The PDK used here is ASAP7 with modified .lib files: the timing, capacitance and power values were changed, while the .lef, .gds and wire RC files are unchanged. All results below are for the modified .lib, and differ from what the original PDK gives.

### config.mk
export PLATFORM = asap7
export DESIGN_NAME = prefetch_queue
export DESIGN_NICKNAME = d
export VERILOG_FILES = /design/src/rtl/prefetch_queue.sv
export SDC_FILE = /design/constraint.sdc
export NUM_CORES = 1
export LEC_CHECK = 0
export BUFFER_PORTS_ARGS = -buffer_cell BUFx2_ASAP7_75t_R
export CORE_MARGIN = 1
export CORE_UTILIZATION = 52
export CORNER = TC
export CTS_CLUSTER_DIAMETER = 20
export DETAILED_ROUTE_END_ITERATION = 7
export HOLD_SLACK_MARGIN = 3.0
export PLACE_DENSITY_LB_ADDON = 0.3
export SETUP_SLACK_MARGIN = 15.0
export SLEW_MARGIN = 20
export SYNTH_ARGS = -nofsm -noshare
export SYNTH_HDL_FRONTEND = slang
export SYNTH_SLANG_ARGS = --single-unit
export TC_NLDM_LIB_FILES = /design/modified/asap7sc7p5t_AO_RVT_TT_nldm_211120.lib /design/modified/asap7sc7p5t_INVBUF_RVT_TT_nldm_220122.lib /design/modified/asap7sc7p5t_OA_RVT_TT_nldm_211120.lib /design/modified/asap7sc7p5t_SIMPLE_RVT_TT_nldm_211120.lib /design/modified/asap7sc7p5t_SEQ_RVT_TT_nldm_220123.lib
### constraint.sdc
# times in ps, capacitances in fF
create_clock -name ph1 -period 350 [get_ports ph1]
set_input_delay 70 -clock ph1 [delete_from_list [all_inputs] [get_ports ph1]]
set_output_delay 70 -clock ph1 [all_outputs]
set_load 2 [all_outputs]
### src/rtl/prefetch_queue.sv
// prefetch_queue: in-order fetch FIFO that streams sequential addresses from memory,
// with flush redirect, bus hold and a registered head entry.
module prefetch_queue #(
  parameter int ADDR_WIDTH = 16,
  parameter int DATA_WIDTH = 8,
  parameter int DEPTH = 4
) (
  input  logic                     ph1,
  input  logic                     reset,
  output logic [ADDR_WIDTH-1:0]    address,
  output logic                     read_en,
  input  logic [DATA_WIDTH-1:0]    data_in,
  input  logic                     mem_ready,
  input  logic                     hold,
  input  logic                     flush,
  input  logic [ADDR_WIDTH-1:0]    flush_addr,
  input  logic                     pop,
  output logic [DATA_WIDTH-1:0]    head_data,
  output logic [ADDR_WIDTH-1:0]    head_pc,
  output logic                     head_valid,
  output logic [$clog2(DEPTH):0]   count
);
  localparam int PW = $clog2(DEPTH);
  localparam logic [PW:0] FULL = (PW+1)'(DEPTH);
  localparam logic [0:0] IDLE = 1'b0, RUN = 1'b1;
  logic [0:0] state;
  logic [ADDR_WIDTH-1:0] fpc;
  logic [PW-1:0] head, tail;
  logic [DATA_WIDTH-1:0] data_mem [DEPTH];
  logic [ADDR_WIDTH-1:0] pc_mem [DEPTH];
  logic push, pop_ok;
  // state resets asynchronously, so read_en drops the instant reset asserts
  assign read_en = state == RUN && count != FULL && !hold && !flush;
  assign push = read_en && mem_ready;
  assign pop_ok = pop && count != '0 && !flush;
  assign address = fpc;
  assign head_valid = count != '0;
  assign head_data = data_mem[head];
  assign head_pc = pc_mem[head];
  always_ff @(posedge ph1 or negedge reset)
    if (!reset) begin
      state <= IDLE;
      fpc <= '0;
      head <= '0;
      tail <= '0;
      count <= '0;
    end else if (flush) begin
      state <= RUN;
      fpc <= flush_addr;
      head <= '0;
      tail <= '0;
      count <= '0;
    end else begin
      if (push) begin
        fpc <= fpc + ADDR_WIDTH'(1);
        tail <= tail + PW'(1);
      end
      if (pop_ok) head <= head + PW'(1);
      count <= count + {{PW{1'b0}}, push} - {{PW{1'b0}}, pop_ok};
    end
  always_ff @(posedge ph1)
    if (push) begin
      data_mem[tail] <= data_in;
      pc_mem[tail] <= fpc;
    end
endmodule

### asap7_excerpts/config.mk
# Some lines of asap7/config.mk
# A value set with ?= is a default, which the design's own settings replace.
export DONT_USE_CELLS          = *x1p*_ASAP7* *xp*_ASAP7*
export DONT_USE_CELLS          += SDF* ICG*
export MIN_ROUTING_LAYER       ?= M2
export MIN_CLK_ROUTING_LAYER   ?= M4
export MAX_ROUTING_LAYER       ?= M7
### asap7_excerpts/tech.lef
# Some lines of asap7/lef/asap7_tech_1x_201209.lef
LAYER M1
  TYPE ROUTING ;
  DIRECTION VERTICAL ;
  PITCH 0.036 ;
  WIDTH 0.018 ;
END M1
LAYER M2
  TYPE ROUTING ;
  DIRECTION HORIZONTAL ;
  WIDTH 0.018 ;
  PITCH 0.045 0.036 ;
END M2
LAYER M3
  TYPE ROUTING ;
  DIRECTION VERTICAL ;
  PITCH 0.036 ;
  WIDTH 0.018 ;
END M3
LAYER M4
  TYPE ROUTING ;
  DIRECTION HORIZONTAL ;
  PITCH 0.048 ;
  WIDTH 0.024 ;
END M4
LAYER M5
  TYPE ROUTING ;
  DIRECTION VERTICAL ;
  PITCH 0.048 ;
  WIDTH 0.024 ;
END M5
LAYER M6
  TYPE ROUTING ;
  DIRECTION HORIZONTAL ;
  PITCH 0.064 ;
  WIDTH 0.032 ;
END M6
LAYER M7
  TYPE ROUTING ;
  DIRECTION VERTICAL ;
  PITCH 0.064 ;
  WIDTH 0.032 ;
  TYPE ROUTING ;
  DIRECTION VERTICAL ;
END M7
# Some lines of asap7/lef/asap7sc7p5t_28_R_1x_220121a.lef
SITE asap7sc7p5t
  CLASS CORE ;
  SIZE 0.054 BY 0.270 ;
END asap7sc7p5t
### asap7_excerpts/setRC.tcl
# Some lines of asap7/setRC.tcl
# Resistance in kohm and capacitance in fF, per um of wire. Final timing uses extracted values instead.
set_layer_rc -layer M2 -resistance 4.62311E-02 -capacitance 1.84542E-01
set_layer_rc -layer M3 -resistance 3.63251E-02 -capacitance 1.53955E-01
set_layer_rc -layer M4 -resistance 2.03083E-02 -capacitance 1.89434E-01
set_layer_rc -layer M5 -resistance 1.93005E-02 -capacitance 1.71593E-01
set_layer_rc -layer M6 -resistance 1.18619E-02 -capacitance 1.76146E-01
set_layer_rc -layer M7 -resistance 1.25311E-02 -capacitance 1.47030E-01
set_wire_rc -signal -resistance 3.23151E-02 -capacitance 1.73323E-01
set_wire_rc -clock -resistance 5.13971E-02 -capacitance 1.44549E-01
### asap7_excerpts/modified/cells.lib
/* Modified .lib (not the original ASAP7 values) */
/* Excerpt of the modified library that the flow read. Cells: for some kinds of gate, the type with
   the most total area after synthesis of run 1. Some cells of the worst setup path after layout of
   run 1 are included. Delay tables are given for some arcs of that path, cut to the rows and
   columns near its slews and loads. Where several tables fit an arc's edges, the slowest sets its
   delay; tables that set no delay on this path are left out. Further tables are examples, with
   their first few index points only. All files have the units and conditions of the first.
   Everything else is left out. */
/* /design/modified/asap7sc7p5t_AO_RVT_TT_nldm_211120.lib (modified) */
library (asap7sc7p5t_AO_RVT_TT_nldm_211120) {
  delay_model : table_lookup;
  capacitive_load_unit (1,ff);
  leakage_power_unit : "1pW";
  time_unit : "1ps";
  voltage_unit : "1V";
  nom_voltage : 0.7;
  lu_table_template (delay_template_7x7_x1) {
    variable_1 : input_net_transition;
    variable_2 : total_output_net_capacitance;
  }
  power_lut_template (power_template_7x7_x1) {
    variable_1 : input_transition_time;
    variable_2 : total_output_net_capacitance;
  }
  cell (AO21x1_ASAP7_75t_R) {
    area : 0.08748;
    leakage_power () {
      value : 214.759;
    }
    pin (Y) {
      direction : output;
      function : "(A1 * A2) + (B)";
      timing () {
        related_pin : "B";
        timing_sense : positive_unate;
        timing_type : combinational;
        when : "(!A1 * A2)";
        cell_fall (delay_template_7x7_x1) {
          index_1 ("5, 10, 20");
          index_2 ("0.72, 1.44, 2.88");
          values ( \
            "18.1047, 20.7592, 25.3413", \
            "19.1908, 21.8456, 26.4249", \
            "21.4171, 24.0543, 28.6411" \
          );
        }
      }
      internal_power () {
        related_pin : "B";
        when : "(!A1 * !A2)";
        rise_power (power_template_7x7_x1) {
          index_1 ("5, 10, 20");
          index_2 ("0.72, 1.44, 2.88");
          values ( \
            "0.113201, 0.117741, 0.121458", \
            "0.108541, 0.112825, 0.116679", \
            "0.103976, 0.107587, 0.11245" \
          );
        }
      }
    }
    pin (A1) {
      direction : input;
      capacitance : 0.567145;
    }
    pin (A2) {
      direction : input;
      capacitance : 0.58142;
    }
    pin (B) {
      direction : input;
      capacitance : 0.582152;
    }
  }
}
/* /design/modified/asap7sc7p5t_INVBUF_RVT_TT_nldm_220122.lib (modified) */
library (asap7sc7p5t_INVBUF_RVT_TT_nldm_211120) {
  lu_table_template (delay_template_7x7_x1) {
    variable_1 : input_net_transition;
    variable_2 : total_output_net_capacitance;
  }
  cell (BUFx12f_ASAP7_75t_R) {
    area : 0.26244;
    pin (Y) {
      direction : output;
      function : "A";
      timing () {
        related_pin : "A";
        timing_sense : positive_unate;
        timing_type : combinational;
        cell_rise (delay_template_7x7_x1) {
          index_1 ("10, 20, 40");
          index_2 ("23.04, 46.08");
          values ( \
            "34.3894, 46.3484", \
            "38.9994, 50.9232", \
            "46.1864, 58.1594" \
          );
        }
      }
    }
    pin (A) {
      direction : input;
      capacitance : 3.23317;
    }
  }
  cell (BUFx2_ASAP7_75t_R) {
    area : 0.0729;
    leakage_power () {
      value : 206.003;
    }
    pin (Y) {
      direction : output;
      function : "A";
    }
    pin (A) {
      direction : input;
      capacitance : 0.737305;
    }
  }
  cell (INVx1_ASAP7_75t_R) {
    area : 0.04374;
    leakage_power () {
      value : 75.715;
    }
    pin (Y) {
      direction : output;
      function : "!A";
      timing () {
        related_pin : "A";
        timing_sense : negative_unate;
        timing_type : combinational;
        cell_rise (delay_template_7x7_x1) {
          index_1 ("5, 10, 20");
          index_2 ("0.72, 1.44, 2.88");
          values ( \
            "9.87722, 14.073, 22.273", \
            "12.4401, 16.6107, 24.7574", \
            "16.5783, 21.8341, 30.2654" \
          );
        }
      }
    }
    pin (A) {
      direction : input;
      capacitance : 0.619928;
    }
  }
}
/* /design/modified/asap7sc7p5t_OA_RVT_TT_nldm_211120.lib (modified) */
library (asap7sc7p5t_OA_RVT_TT_nldm_211120) {
  lu_table_template (delay_template_7x7_x1) {
    variable_1 : input_net_transition;
    variable_2 : total_output_net_capacitance;
  }
  cell (OA211x2_ASAP7_75t_R) {
    area : 0.11664;
    pin (Y) {
      direction : output;
      function : "(A1 * B * C) + (A2 * B * C)";
      timing () {
        related_pin : "B";
        timing_sense : positive_unate;
        timing_type : combinational;
        when : "(A1 * A2 * C)";
        cell_fall (delay_template_7x7_x1) {
          index_1 ("10, 20, 40");
          index_2 ("1.44, 2.88");
          values ( \
            "43.8341, 48.6449", \
            "47.7616, 52.5492", \
            "56.7961, 61.5204" \
          );
        }
      }
    }
    pin (A1) {
      direction : input;
      capacitance : 0.727257;
    }
    pin (A2) {
      direction : input;
      capacitance : 0.770193;
    }
    pin (B) {
      direction : input;
      capacitance : 0.58678;
    }
    pin (C) {
      direction : input;
      capacitance : 0.602636;
    }
  }
  cell (OA21x2_ASAP7_75t_R) {
    area : 0.10206;
    leakage_power () {
      value : 208.052;
    }
    pin (Y) {
      direction : output;
      function : "(A1 * B) + (A2 * B)";
    }
    pin (A1) {
      direction : input;
      capacitance : 0.826479;
    }
    pin (A2) {
      direction : input;
      capacitance : 0.871488;
    }
    pin (B) {
      direction : input;
      capacitance : 0.853254;
    }
  }
}
/* /design/modified/asap7sc7p5t_SIMPLE_RVT_TT_nldm_211120.lib (modified) */
library (asap7sc7p5t_SIMPLE_RVT_TT_nldm_211120) {
  lu_table_template (delay_template_7x7_x1) {
    variable_1 : input_net_transition;
    variable_2 : total_output_net_capacitance;
  }
  power_lut_template (power_template_7x7_x1) {
    variable_1 : input_transition_time;
    variable_2 : total_output_net_capacitance;
  }
  cell (AND2x2_ASAP7_75t_R) {
    area : 0.08748;
    leakage_power () {
      value : 253.138;
    }
    pin (Y) {
      direction : output;
      function : "(A * B)";
      timing () {
        related_pin : "A";
        timing_sense : positive_unate;
        timing_type : combinational;
        cell_rise (delay_template_7x7_x1) {
          index_1 ("5, 10");
          index_2 ("1.44, 2.88, 5.76");
          values ( \
            "14.7162, 17.4298, 22.1446", \
            "15.6335, 18.339, 23.0719" \
          );
        }
      }
    }
    pin (A) {
      direction : input;
      capacitance : 0.497826;
    }
    pin (B) {
      direction : input;
      capacitance : 0.542112;
    }
  }
  cell (FAx1_ASAP7_75t_R) {
    area : 0.20412;
    leakage_power () {
      value : 362.843;
    }
    pin (CON) {
      direction : output;
      function : "(!A * !B) + (!A * !CI) + (!B * !CI)";
      timing () {
        related_pin : "A";
        timing_sense : negative_unate;
        timing_type : combinational;
        cell_rise (delay_template_7x7_x1) {
          index_1 ("5, 10");
          index_2 ("0.72, 1.44, 2.88");
          values ( \
            "24.6752, 31.9136, 46.3112", \
            "26.7306, 34.038, 48.418" \
          );
        }
      }
    }
    pin (SN) {
      direction : output;
      function : "(A * B * !CI) + (A * !B * CI) + (!A * B * CI) + (!A * !B * !CI)";
    }
    pin (A) {
      direction : input;
      capacitance : 2.26543;
    }
    pin (B) {
      direction : input;
      capacitance : 2.47592;
    }
    pin (CI) {
      direction : input;
      capacitance : 1.85313;
    }
  }
  cell (NAND2x1_ASAP7_75t_R) {
    area : 0.08748;
    leakage_power () {
      value : 153.276;
    }
    pin (Y) {
      direction : output;
      function : "(!A) + (!B)";
      timing () {
        related_pin : "A";
        timing_sense : negative_unate;
        timing_type : combinational;
        cell_fall (delay_template_7x7_x1) {
          index_1 ("40, 80, 160");
          index_2 ("0.72, 1.44, 2.88");
          values ( \
            "17.0569, 21.0387, 27.7442", \
            "21.0079, 26.4616, 35.0431", \
            "24.6311, 32.3629, 44.4019" \
          );
        }
      }
      internal_power () {
        related_pin : "B";
        rise_power (power_template_7x7_x1) {
          index_1 ("5, 10, 20");
          index_2 ("0.72, 1.44");
          values ( \
            "0.242369, 0.25201", \
            "0.232834, 0.240388", \
            "0.223401, 0.229149" \
          );
        }
      }
    }
    pin (A) {
      direction : input;
      capacitance : 1.11891;
    }
    pin (B) {
      direction : input;
      capacitance : 1.11907;
    }
  }
  cell (NOR2x1_ASAP7_75t_R) {
    area : 0.08748;
    leakage_power () {
      value : 80.4215;
    }
    pin (Y) {
      direction : output;
      function : "(!A * !B)";
      timing () {
        related_pin : "A";
        timing_sense : negative_unate;
        timing_type : combinational;
        cell_rise (delay_template_7x7_x1) {
          index_1 ("5, 10");
          index_2 ("0.72, 1.44, 2.88");
          values ( \
            "12.8197, 16.695, 24.3296", \
            "14.8966, 18.8025, 26.4767" \
          );
        }
      }
    }
    pin (A) {
      direction : input;
      capacitance : 1.46199;
    }
    pin (B) {
      direction : input;
      capacitance : 1.48508;
    }
  }
  cell (OR3x1_ASAP7_75t_R) {
    area : 0.08748;
    leakage_power () {
      value : 153.119;
    }
    pin (Y) {
      direction : output;
      function : "(A) + (B) + (C)";
      timing () {
        related_pin : "A";
        timing_sense : positive_unate;
        timing_type : combinational;
        cell_rise (delay_template_7x7_x1) {
          index_1 ("5, 10");
          index_2 ("0.72, 1.44");
          values ( \
            "10.7768, 13.2556", \
            "12.1341, 14.6083" \
          );
        }
      }
    }
    pin (A) {
      direction : input;
      capacitance : 0.668405;
    }
    pin (B) {
      direction : input;
      capacitance : 0.62496;
    }
    pin (C) {
      direction : input;
      capacitance : 0.625283;
    }
  }
  cell (TIEHIx1_ASAP7_75t_R) {
    area : 0.04374;
    leakage_power () {
      value : 1.55199;
    }
    pin (H) {
      direction : output;
      function : "1";
    }
  }
  cell (XNOR2x2_ASAP7_75t_R) {
    area : 0.16038;
    leakage_power () {
      value : 281.479;
    }
    pin (Y) {
      direction : output;
      function : "(A * B) + (!A * !B)";
      timing () {
        related_pin : "A";
        timing_sense : positive_unate;
        timing_type : combinational;
        when : "B";
        cell_rise (delay_template_7x7_x1) {
          index_1 ("5, 10, 20");
          index_2 ("1.44, 2.88");
          values ( \
            "17.205, 20.1086", \
            "18.1121, 21.0153", \
            "19.8784, 22.772" \
          );
        }
      }
    }
    pin (A) {
      direction : input;
      capacitance : 1.16719;
    }
    pin (B) {
      direction : input;
      capacitance : 1.12842;
    }
  }
}
/* /design/modified/asap7sc7p5t_SEQ_RVT_TT_nldm_220123.lib (modified) */
library (asap7sc7p5t_SEQ_RVT_TT_nldm_220123) {
  lu_table_template (delay_template_7x7) {
    variable_1 : input_net_transition;
    variable_2 : total_output_net_capacitance;
  }
  power_lut_template (passive_power_template_7x1) {
    variable_1 : input_transition_time;
  }
  cell (DFFASRHQNx1_ASAP7_75t_R) {
    area : 0.37908;
    pin (QN) {
      direction : output;
      function : "IQN";
      timing () {
        related_pin : "CLK";
        timing_sense : non_unate;
        timing_type : rising_edge;
        cell_rise (delay_template_7x7) {
          index_1 ("20, 40");
          index_2 ("2.88, 5.76");
          values ( \
            "53.9723, 64.8317", \
            "58.2644, 69.1268" \
          );
        }
      }
    }
    pin (CLK) {
      direction : input;
      capacitance : 0.45827;
    }
    pin (D) {
      direction : input;
      capacitance : 0.556062;
    }
    pin (RESETN) {
      direction : input;
      capacitance : 0.732392;
    }
    pin (SETN) {
      direction : input;
      capacitance : 1.06866;
    }
    ff (IQN,IQNN) {
      clear : "!SETN";
      clocked_on : "CLK";
      next_state : "!D";
      preset : "!RESETN";
    }
  }
  cell (DFFHQNx1_ASAP7_75t_R) {
    area : 0.2916;
    leakage_power () {
      value : 303.253;
    }
    pin (QN) {
      direction : output;
      function : "IQN";
    }
    pin (CLK) {
      direction : input;
      capacitance : 0.469989;
      internal_power () {
        when : "(!D * !QN)";
        fall_power (passive_power_template_7x1) {
          index_1 ("5, 10, 20");
          values ( \
            "0.573837, 0.570405, 0.564506" \
          );
        }
      }
    }
    pin (D) {
      direction : input;
      capacitance : 0.553234;
    }
    ff (IQN,IQNN) {
      clocked_on : "CLK";
      next_state : "!D";
    }
  }
}
The following results are with the modified .lib, not the original.
---- After elaboration in Yosys (flattened, before gate mapping) ----
Memory sizes are Yosys's and may differ from the RTL's.
Cells that the tools add are included.
word-level totals
  bits of input ports ..................... 30
  memories kept ........................... 2
  logic and storage cells ................. 33
  RAM bits ................................ 96
  register bits after elaboration ......... 24
operators by class
  reductions and logical operators ........ 11
  $add $sub $neg .......................... 5
  eq/ne operators ......................... 1
  muxes and demuxes ....................... 9
memory list
  name      words  bits a word  read ports  clocked after memory_dff  write ports  RTL line  RTL
  pc_mem    4      16           1           0                         1            30        logic [ADDR_WIDTH-1:0] pc_mem [DEPTH];
  data_mem  4      8            1           0                         1            29        logic [DATA_WIDTH-1:0] data_mem [DEPTH];
operator list
  kind                     count
  $mux W16                 2
  $add A16 B1 Y16 const B  1
  $mux W2                  4
  $logic_and A1 B1 Y1      6
  $add A2 B1 Y2 const B    2
  $reduce_bool A2 Y1       2
  $add A3 B1 Y3            1
  $mux W3                  1
  $ne A3 B3 Y1 const B     1
  $reduce_bool A3 Y1       1
  $sub A3 B1 Y3            1
  $logic_not A1 Y1         2
  $mux W1                  2

---- Logic depth before layout (Yosys ltp) ----
Gate-level depths: netlist of run 1.
  depth in word-level cells ............... 8
  depth in mapped cells ................... 9

---- Worst setup path after synthesis of run 1 ----
Ideal clock, no wire load.
  path kind ............................... register to register
  start ................................... register count[2]
  end ..................................... register count[1]
  clock period less this slack ............ 360.5 ps
  stages on the path, launching flop included .. 8
  data arrival time ....................... 340.2 ps
  required time ........................... 329.7 ps
  path slack .............................. -10.5 ps
  cell sequence ........................... DFFASRHQNx1 INVx3 AOI211x1 BUFx2 OR3x1 AOI21x1 FAx1 NOR2x1
on the way
  word-level cells in the longest chain between the ends .. 8
  elaborated cells between the ends (all ways) .. 11
RTL lines
  element                            RTL line  RTL
  start, declared                    21        output logic [$clog2(DEPTH):0] count
  start signal, assigned             59        count <= count + {{PW{1'b0}}, push} - {{PW{1'b0}}, pop_ok};
  $ne A3 B3 Y1                       33        assign read_en = state == RUN && count != FULL && !hold && !flush;
  $logic_and A1 B1 Y1 (3 in series)  33
  $logic_and A1 B1 Y1                34        assign push = read_en && mem_ready;
  $add A3 B1 Y3                      59
  $sub A3 B1 Y3 (*)                  59
  $mux W3 (*)                        47        end else if (flush) begin
Mark *: on every way between the ends. The rest lies on a longest branch, timed or not.
A chain may end at the register's enable or synchronous reset.

---- Final worst setup path of run 1 ----
  start ................................... register head[0]
  end ..................................... output head_pc[12]
on the way
  word-level cells in the longest chain between the ends .. 1
RTL lines
  element                 RTL line  RTL
  start, declared         28        logic [PW-1:0] head, tail;
  start signal, assigned  58        if (pop_ok) head <= head + PW'(1);
  $mem_v2 Z4 W16          --
  end, declared           19        output logic [ADDR_WIDTH-1:0] head_pc,
Every way passes these cells.

---- Use of the excerpt's cells after synthesis of run 1 ----
cells by type
  cell type         count  area of all instances (µm²)
  DFFHQNx1          96     27.994
  DFFASRHQNx1       24     9.098
  AO21x1            103    9.010
  NAND2x1           94     8.223
  OA21x2            66     6.736
  NOR2x1            43     3.762
  INVx1             75     3.280
  OA211x2           27     3.149
  AND2x2            25     2.187
  BUFx2             27     1.968
  XNOR2x2           9      1.443
  OR3x1             14     1.225
  BUFx12f           4      1.050
  FAx1              1      0.204
  TIEHIx1           1      0.044
  other types (17)  51     5.847
  all cells         660    85.220

---- Cell delays on the worst setup path of the routed design of run 1 ----
With extracted wires. A load is pins plus wire; the timer also models wire resistance, so a delay can differ from the table's value at that load.
start of the path
  path kind ............................... register to output
  launch clock arrival .................... 141.0 ps
arc by arc
  cell type    arc        transitions   wire delay to the input (ps)  slew at the input (ps)  fanout  load (fF)  cell delay (ps)  arrival at the output (ps)
  DFFASRHQNx1  CLK -> QN  rise -> rise  0.0                           23.1                    2       3.65       57.3             198.3
  BUFx6f       A -> Y     rise -> rise  0.4                           36.2                    3       9.17       40.3             239.0
  BUFx12f      A -> Y     rise -> rise  1.8                           28.2                    16      24.00      39.6             280.3
  NAND2x1      A -> Y     rise -> fall  5.8                           41.1                    1       0.68       16.9             303.1
  OA211x2      B -> Y     fall -> fall  0.1                           15.7                    1       0.67       43.5             346.7
  AO21x1       B -> Y     fall -> fall  0.1                           16.2                    1       1.43       23.0             369.8
  BUFx3        A -> Y     fall -> fall  0.3                           14.3                    1       2.10       29.9             399.9
end of the path
  data arrival time ....................... 400.1 ps
  required time ........................... 280.0 ps
  path slack .............................. -120.1 ps

The following results are with the modified .lib, not the original.
==> results of run 1 <==
## cell usage after synthesis
library cell  instances  area [um2]
BUFx2                27        1.97
NOR2x1               43        3.76
NOR3x1                1       0.160
AOI21x1               3       0.350
AOI211x1              1       0.175
AO22x1                1       0.131
XNOR2x2               9        1.44
OR2x2                 5       0.437
BUFx4f                2       0.233
AND3x1                6       0.525
OA211x2              27        3.15
OAI21x1               3       0.350
AND2x2               25        2.19
AO211x2               1       0.233
BUFx6f                7        1.02
AO32x1                6       0.700
INVx3                 1      0.0729
NAND2x1              94        8.22
OR4x1                 5       0.510
INVx1                75        3.28
OR3x1                14        1.22
AO21x1              103        9.01
AND4x1                2       0.204
DFFASRHQNx1          24        9.10
NAND3x1               1       0.160
BUFx12f               4        1.05
BUFx3                 5       0.437
DFFHQNx1             96        28.0
FAx1                  1       0.204
TIEHIx1               1      0.0437
OA21x2               66        6.74
AO221x1               1       0.146
## layout make-up
cell class / count / area, um2 / area share
Clock inverter: 9 / 0.714 / 0.00642
Clock buffer: 23 / 4.07 / 0.0365
Multi-Input combinational cell: 418 / 42.2 / 0.379
Timing Repair Buffer: 199 / 19.7 / 0.177
Sequential cell: 120 / 37.1 / 0.333
Tap cell: 94 / 2.74 / 0.0246
Inverter: 76 / 3.83 / 0.0344
Tie cell: 24 / 1.05 / 0.00943
## through the flow
step	setup slack (ps)	util	power, mW	setup TNS, ps
finish	-120	0.689	1.86	-2835
global route	-132	0.689	1.91	-3176
CTS	-115	0.654	1.83	-2731
detailed placement	-11.4	0.569	1.32	-13.9
global placement	-4.99	0.569	1.31	-4.99
floorplan	-5.40	-	1.18	-9.86
## worst reg2reg max path: cells and delay by family, from the launching register on
kind	cells	stage delay, ps
AOI/OAI and AO/OA	3	62
xor gates and xnor gates	2	55
adders and majority gates	1	39
buffers and inverters	2	70
DFF	1	70
and+or+nand+nor	2	42
## where the power goes
group          internal [mW]  switching [mW]
sequential             0.572          0.0900
combinational          0.425           0.366
clock                  0.218           0.188
## repair_timing
| action | CTS | global route |
|---|---|---|
| hold buffers | 52 | 2 |
| endpoints found under the setup margin | 45 | 65 |
| pin swaps | 10 | 18 |
| cloned | 5 | 6 |
| endpoints found under the hold margin | 73 | 2 |
| setup buffers | 27 | 14 |
| gates resized for setup | 72 | 78 |
## how the worst max path moves through the flow
stage          cells past startpoint                 from                endpoint
6_report                           6  head[0]$_DFFE_PN0P_             head_pc[12]
5_1_grt                            6  head[0]$_DFFE_PN0P_            head_data[2]
4_1_cts                            6  head[0]$_DFFE_PN0P_            head_data[2]
3_5_place_dp                       5                flush  address[7]$_DFFE_PN0P_
3_3_place_gp                       5                flush  address[7]$_DFFE_PN0P_
2_1_floorplan                      7   count[2]$_DFF_PN0_      count[1]$_DFF_PN0_
## state kept, by name, indices dropped and copies added, names as in the netlist
| signal | cells |
|---|---|
| address | 16 |
| count | 3 |
| data_mem | 32 |
| head | 2 |
| pc_mem | 64 |
| state | 1 |
| tail | 2 |
## cell usage in the layout (no fill, tap or decap), types with 4 or more instances in the layout
master       netlist  final
BUFx4f             2      5
NAND2x1           94     62
OA211x2           27     27
AO21x1           103    103
BUFx12f            4      7
OR2x2              5      5
NAND2x2            0     32
INVx4              0      4
NOR2x1            43     43
TIEHIx1            1     24
AND2x2            25     25
OA21x2            66     66
BUFx10             0     16
BUFx2             27     87
INVx1             75     57
BUFx3              5     79
DFFHQNx1          96     96
AO32x1             6      6
DFFASRHQNx1       24     24
OR3x1             14     14
XNOR2x2            9      9
BUFx6f             7     20
INVx3              1     21
OR4x1              5      5
## layer usage
layer / track usage / share of wire / wire length, um / vias up
M1: - / - / - / 2527
M2: 0.244 / 0.35 / 693 / 3614
M3: 0.224 / 0.50 / 992 / 457
M4: 0.0369 / 0.13 / 265 / 58
M5: 0.0229 / 0.020 / 39 / 0
M6: 0 / 0 / 0 / 0
M7: 0 / 0 / 0 / -
## logic make-up after synthesis
kind of cell / Yosys count / share of synthesized area
DFF: 120 / 0.435
other: 1 / 0.000513
AOI/OAI and AO/OA: 212 / 0.246
buffers and inverters: 121 / 0.0946
xor gates and xnor gates: 9 / 0.0169
and+or+nand+nor: 196 / 0.204
adders and majority gates: 1 / 0.00240
==> metrics, run 1 <==
worst path bufs/invs 3; Final WS setup -120 ps; Critical Path End Type output pin; Worst Hold Path EP data_mem[2][4]$_DFFE_PP_; Placed Instance Area about 90 um2; Clock Tree Buf Depth 2; Slew Limit Fails 0; RD Place Congestion around 0.53; total of max-cap violations 0; Iter 0 DRT Violations around 150; root buffer cell BUFx4; Final setup viols 27; RSZ-0062 raised after global routing yes; # H-tree levels 4; Hold WS ~15 ps; Worst VDD drop between 4000 and 5000 uV; routed length per placed instance just over 2 um; CP max-delay cell DFFASRHQNx1; Clock Sinks between 100 and 150; critical path type flip-flop to output pin; failing checks setup timing; Syn Area/Cell 0.129 um2; die area between 200 and 250 um2; WL final between 1500 and 2000 um; starting density of the core 0.527; Netlist cell types 32; crit path DAT approximately 400 ps; fin crit period around 470 ps; largest net degree at the start of global routing 26; post-route ant nets 0; Tot GR Track Use 0.109; endpoints failing hold 0; Max Freq ~2.1 GHz; Final Skew between 7 and 8 ps; n_diodes 0; Clk Latency, worst-skew pair 142 ps; Vias ~6700; Vias/cell about 6.9; Power Dens Cells between 15000 and 20000 nW/um2; Startpoint Class flip-flop; R2R depth 10; dpl hpwl 1140 um; Req. time, crit path around 280 ps; chip width around 15 um; Area Overhead vs Synth 30.7%; warning count from the yosys run 1; vias in the first global route ~6100; synthesized area between 80 and 90 um2; CORE AREA around 160 um2; Seq/Total Area, Yosys 0.435; R2R Path End count[2]$_DFF_PN0_; Gate Count Post-Synth between 600 and 700; GRT overflow 0; Port-buffer cells 74; Hold Path Class input pin to flip-flop; DRC Markers 0; CTS tree built; design area around 110 um2; worst r2r src count[1]$_DFF_PN0_; slew at the pin with the worst max-slew slack approximately 160 ps; fillers 704; Rows 47; I/O pins 75; FF-to-FF setup slack -4 ps; final period utilization 1.34; Crit Path Max Fanout 16; hold path depth 4; FF+latch count, synth 120; placed cell count a little over 800; DIE HEIGHT about 15 um; Clock transition at path regs between 20 and 25 ps; status complete, but fails checks; fin nets around 890; Crit path max-delay family buffers and inverters; Crit path largest cell delay about 57 ps; crit path cell chain BUFx6f -> BUFx12f -> NAND2x1 -> OA211x2 -> AO21x1 -> BUFx3; hold path start data_in[4]; relative slew slack 0.499; final cell count without fillers about 960; DR pass1 iterations 2; TritonCTS Buffers 17; leak pwr around 160 nW; share of cells above drive strength 1 0.482; first-pass GRT wire length just under 3000 um
No activity file was read; power rests on OpenSTA's default activity.
==> run 2, diff against run 1 <==
- MAX_ROUTING_LAYER: unset -> M5
The following results are with the modified .lib, not the original.
==> run 2 against run 1 <==
Effect of this change:
- the run still ends with setup timing unresolved
- routed wire length shrank 3.7%
- clock skew grew 0.34 ps
- flip-flop and latch count is the same
- worst hold slack lost 0.34 ps
- non-clock buffer count shrank 4
==> metrics, run 2 (same netlist as run 1, synthesis figures left out) <==
status complete, but fails checks; failing checks setup timing; RD Place Congestion 0.556 (+4.3%); final period utilization 1.34 (-0.00567); WL final 1920 um (-3.7%); I/O pins 75 (unchanged); vias in the first global route 6096 (-0.18%); first-pass GRT wire length 2990 um (+0.30%); n_diodes 0 (unchanged); Tot GR Track Use 0.143 (+0.0341); Crit Path Max Fanout 8 (-8); TritonCTS Buffers 17 (unchanged); slew at the pin with the worst max-slew slack 156 ps (-4.27 ps); Clock Sinks 120 (unchanged); Clk Latency, worst-skew pair 142 ps (about the same); total of max-cap violations 0 (unchanged); Place WS -10.7 ps (+0.613 ps); Final Skew 7.96 ps (+0.339 ps); share of cells above drive strength 1 0.443 (-0.0394); most common cell after layout, fill and taps aside AO21x1; largest net degree at the start of global routing 26 (unchanged); Clock Tree Buf Depth 2 (unchanged); Clock transition at path regs 23 ps (about the same); Crit path max-delay family buffers and inverters; worst path bufs/invs 3 (unchanged); Hold Path Class input pin to flip-flop; Slew Limit Fails 0 (unchanged); Vias 6575 (-1.2%); PnR Total Power 1.84 mW (-1.1%); Final setup viols 27 (unchanged); DR pass1 iterations 4 (+2); Iter 0 DRT Violations 192 (+32%); Total Neg Setup Slack -2769 ps (+66.0 ps); dpl hpwl 1150 um (+0.58%); Placed Instance Area 92.1 um2 (unchanged); RSZ-0062 raised after global routing yes; Crit path largest cell delay 57 ps (about the same); Area Overhead vs Synth 26.5%; # H-tree levels 4 (unchanged); relative slew slack 0.512 (+0.0133); Req. time, crit path 280 ps (about the same); root buffer cell BUFx4; CTS tree built; final cell count without fillers 959 (-0.42%); Top reg by flops pc_mem; Startpoint Class flip-flop; Max Freq 2.14 GHz (+0.42%); Power Dens Cells 17100 nW/um2 (+2.2%); GRT overflow 0 (unchanged); crit path cell chain BUFx6f -> BUFx16f -> NAND2x2 -> OA211x2 -> AO21x1 -> BUFx3; placed cell count 825 (unchanged); Vias/cell 6.86 (-0.80%); leak pwr 147 nW (-6.9%); Hold WS 14.4 ps (-0.343 ps); DIE HEIGHT 14.8 um (unchanged); Critical Path End Type output pin; crit path DAT 398 ps (-2 ps); routed length per placed instance 2.00 um (-3.3%); chip width 14.8 um (unchanged); fin crit period 468 ps (-1.98 ps); CORE AREA 162 um2 (unchanged); Core Util, Final 0.667 (-0.0219); critical path type flip-flop to output pin; Port-buffer cells 74 (unchanged); fin nets 883 (-0.45%); endpoints failing hold 0 (unchanged); design area 108 um2 (-3.2%); Final WS setup -118 ps (+1.98 ps); max FFs per register 64 (unchanged); starting density of the core 0.527 (unchanged); DRC Markers 0 (unchanged); Worst VDD drop 4130 uV (-15%); CP max-delay cell DFFASRHQNx1; Rows 47 (unchanged); post-route ant nets 0 (unchanged); die area 219 um2 (unchanged); commonest cells after routing, fill and taps aside 103 x AO21x1, 96 x DFFHQNx1, 88 x NAND2x1, 88 x BUFx2, 85 x BUFx3
==> run 2: worst register-to-register path, stage by stage, from the launching register on <==
cell         delay (ps)
DFFASRHQNx1          66
AND2x2               26
BUFx6f               25
AOI211x1             50
OR3x1                46
AOI21x1              18
FAx1                 76
NOR2x1               26
==> run 2: worst paths after layout <==
| kind | endpoint | startpoint | slack [ps] | depth (start not counted) |
|---|---|---|---|---|
| hold / removal | data_mem[2][4]$_DFFE_PP_ | data_in[4] | 14 | 4 |
| min in group asynchronous | address[4]$_DFFE_PN0P_ | reset | 17 | 3 |
| max in group asynchronous | address[10]$_DFFE_PN0P_ | reset | 288 | 3 |
| hold reg to reg | data_mem[3][3]$_DFFE_PP_ | data_mem[3][3]$_DFFE_PP_ | 59 | 2 |
| setup reg to reg | count[1]$_DFF_PN0_ | count[0]$_DFF_PN0_ | -2 | 7 |
| setup / recovery | head_pc[13] | head[0]$_DFFE_PN0P_ | -118 | 6 |
==> run 2: timing repair <==
item	CTS	global route
endpoints found under the hold margin	73	4
hold buffers	50	4
setup endpoints to repair	45	65
setup buffers	29	14
gates resized for setup	72	21
cloned	5	0
pin swaps	10	6
==> run 2: report_power, final <==
group,switching [mW],internal [mW],total [mW]
Combinational,0.359,0.421,0.780
Sequential,0.0888,0.572,0.661
Clock,0.176,0.222,0.398
==> run 2: final cells by class <==
| class | count | area (um2) |
|---|---|---|
| Timing Repair Buffer | 195 | 18.0 |
| Multi-Input combinational cell | 418 | 40.4 |
| Tie cell | 24 | 1.05 |
| Clock buffer | 24 | 4.18 |
| Clock inverter | 8 | 0.496 |
| Fill cell | 770 | 53.9 |
| Inverter | 76 | 3.83 |
| Sequential cell | 120 | 37.1 |
| Tap cell | 94 | 2.74 |
==> run 2: metal layers <==
| metal | global-route usage | wire (um) | vias to the layer above |
|---|---|---|---|
| M4 | 0.0319 | 235 | 61 |
| M2 | 0.250 | 683 | 3541 |
| M7 | - | 0 | - |
| M3 | 0.219 | 949 | 454 |
| M6 | - | 0 | 0 |
| M5 | 0.0342 | 47 | 0 |
| M1 | - | - | 2519 |
==> run 3, diff against run 2 <==
- SETUP_SLACK_MARGIN: 15.0 -> unset
The following results are with the modified .lib, not the original.
==> run 3 against run 2 <==
Effect of this change:
- the flow still finishes with violations (setup timing)
- worst hold slack improved by 0.15 ps
- non-clock buffer count decreased by 18
- core utilization decreased by 1.4 points
- first-iteration DRC count decreased by 28%
- flip-flop and latch count unchanged
- via count decreased by 2.7%
- clock skew increased by 0.16 ps
- global-route usage decreased by 0.30 points
- cell area decreased by 2.1%
- largest power group unchanged
==> metrics, run 3 (same netlist as run 1, synthesis figures left out) <==
max FFs per register 64 (unchanged); Startpoint Class flip-flop; Critical Path End Type output pin; Top reg by flops pc_mem; vias in the first global route 6019 (-1.3%); Worst VDD drop 4090 uV (-0.95%); Tot GR Track Use 0.140 (-0.00297); M4 usage 0.0282 (-0.00369); crit path DAT 398 ps (about the same); Final WS setup -118 ps (+0.536 ps); post-route ant nets 0 (unchanged); failing checks setup timing; n_diodes 0 (unchanged); relative slew slack 0.527 (+0.0143); Area Overhead vs Synth 23.9%; Hold WS 14.6 ps (+0.148 ps); Hold Path Class input pin to async pin; Vias/cell 6.80 (-0.85%); Port-buffer cells 74 (unchanged); GRT overflow 0 (unchanged); Iter 0 DRT Violations 139 (-28%); PnR Total Power 1.82 mW (-1.3%); M3 Track Usage GR 0.216 (-0.00369); Crit path max-delay family buffers and inverters; M2 Use GR 0.246 (-0.00393); Placed Instance Area 92.1 um2 (unchanged); total of max-cap violations 0 (unchanged); Final Skew 8.12 ps (+0.159 ps); die area 219 um2 (unchanged); largest net degree at the start of global routing 26 (unchanged); Clock transition at path regs 23 ps (about the same); endpoints failing hold 0 (unchanged); final period utilization 1.34 (-0.00153); commonest cells after routing, fill and taps aside 103 x AO21x1, 101 x BUFx2, 96 x DFFHQNx1; TritonCTS Buffers 17 (unchanged); GR peak layer M2; chip width 14.8 um (unchanged); RSZ-0062 raised after global routing yes; I/O pins 75 (unchanged); DRC Markers 0 (unchanged); WL final 1830 um (-4.4%); first-pass GRT wire length 2930 um (-1.9%); Clock Tree Buf Depth 2 (unchanged); Clock Sinks 120 (unchanged); root buffer cell BUFx4; routed length per placed instance 1.95 um (-2.6%); DIE HEIGHT 14.8 um (unchanged); critical path type flip-flop to output pin; Slew Limit Fails 0 (unchanged); Crit Path Max Fanout 8 (unchanged); crit path cell chain BUFx6f -> BUFx16f -> NAND2x2 -> OA211x2 -> AO21x1 -> BUFx3; Rows 47 (unchanged); Final setup viols 26 (-3.7%); Crit path largest cell delay 57 ps (about the same); most common cell after layout, fill and taps aside AO21x1; slew at the pin with the worst max-slew slack 151 ps (-4.59 ps); fin nets 865 (-2.0%); worst path bufs/invs 3 (unchanged); DR pass1 iterations 4 (unchanged); fin crit period 468 ps (-0.536 ps); CTS tree built; leak pwr 142 nW (-3.9%); share of cells above drive strength 1 0.430 (-0.0130); placed cell count 825 (unchanged); Place WS -10.7 ps (unchanged); Clk Latency, worst-skew pair 141 ps (about the same); Vias 6397 (-2.7%); design area 106 um2 (-2.1%); RD Place Congestion 0.556 (unchanged); Max Freq 2.14 GHz (+0.11%); final cell count without fillers 941 (-1.9%); # H-tree levels 4 (unchanged); Req. time, crit path 280 ps (about the same); status complete, but fails checks; CP max-delay cell DFFASRHQNx1; starting density of the core 0.527 (unchanged); CORE AREA 162 um2 (unchanged); dpl hpwl 1150 um (unchanged); Power Dens Cells 17200 nW/um2 (+0.78%)
run 3: final timing paths:
kind	from	to	slack, ps	cells past startpoint
max	head[0]$_DFFE_PN0P_	head_pc[13]	-118	6
min	reset	address[4]$_DFFE_PN0P_	15	3
max reg2reg	count[0]$_DFF_PN0_	count[1]$_DFF_PN0_	-6	7
min reg2reg	state$_DFFE_PN0P_	state$_DFFE_PN0P_	50	1
max in group asynchronous	reset	count[0]$_DFF_PN0_	289	3
min in group ph1	data_in[4]	data_mem[2][4]$_DFFE_PP_	15	4
run 3: worst reg2reg max path, stage delays in order, from the launching register on:
cell,delay (ps)
DFFASRHQNx1,64
NAND3x1,41
BUFx3,41
NAND2x2,18
OR3x1,34
AOI21x1,19
FAx1,86
NOR2x1,34
run 3: what timing repair did:
item,4_1_cts,5_1_grt
endpoints found under the hold margin,73,4
gates resized for setup,62,3
setup buffers,18,7
pin swaps,6,6
hold buffers,50,4
cloned,5,0
endpoints found under the setup margin,43,32
run 3: cell type report:
type / instances / area (um2)
inverter: 76 / 3.75
sequential: 120 / 37.1
clock buffer: 24 / 4.18
fill: 794 / 56.1
clock inverter: 8 / 0.496
tie: 24 / 1.05
tap: 94 / 2.74
timing repair buffer: 177 / 15.8
multi-input combinational: 418 / 40.4
run 3: where the power goes:
group	internal (mW)	switching (mW)	leakage (nW)	total [mW]
logic	0.405	0.352	98.1	0.757
clock network	0.222	0.176	9.82	0.398
registers	0.572	0.0881	33.6	0.660
run 3: stage by stage:
step,setup TNS [ps],util
3_5_place_dp,-13.1,0.569
5_1_grt,-3103,0.653
2_1_floorplan,-9.86,-
4_1_cts,-2779,0.647
6_report,-2768,0.653
3_3_place_gp,-5.06,0.569
run 3: metal layers:
| layer | up-vias | wire [um] |
|---|---|---|
| M1 | 2483 | - |
| M2 | 3440 | 679 |
| M3 | 414 | 901 |
| M4 | 60 | 203 |
| M5 | 0 | 48 |
| M6 | 0 | 0 |
| M7 | - | 0 |
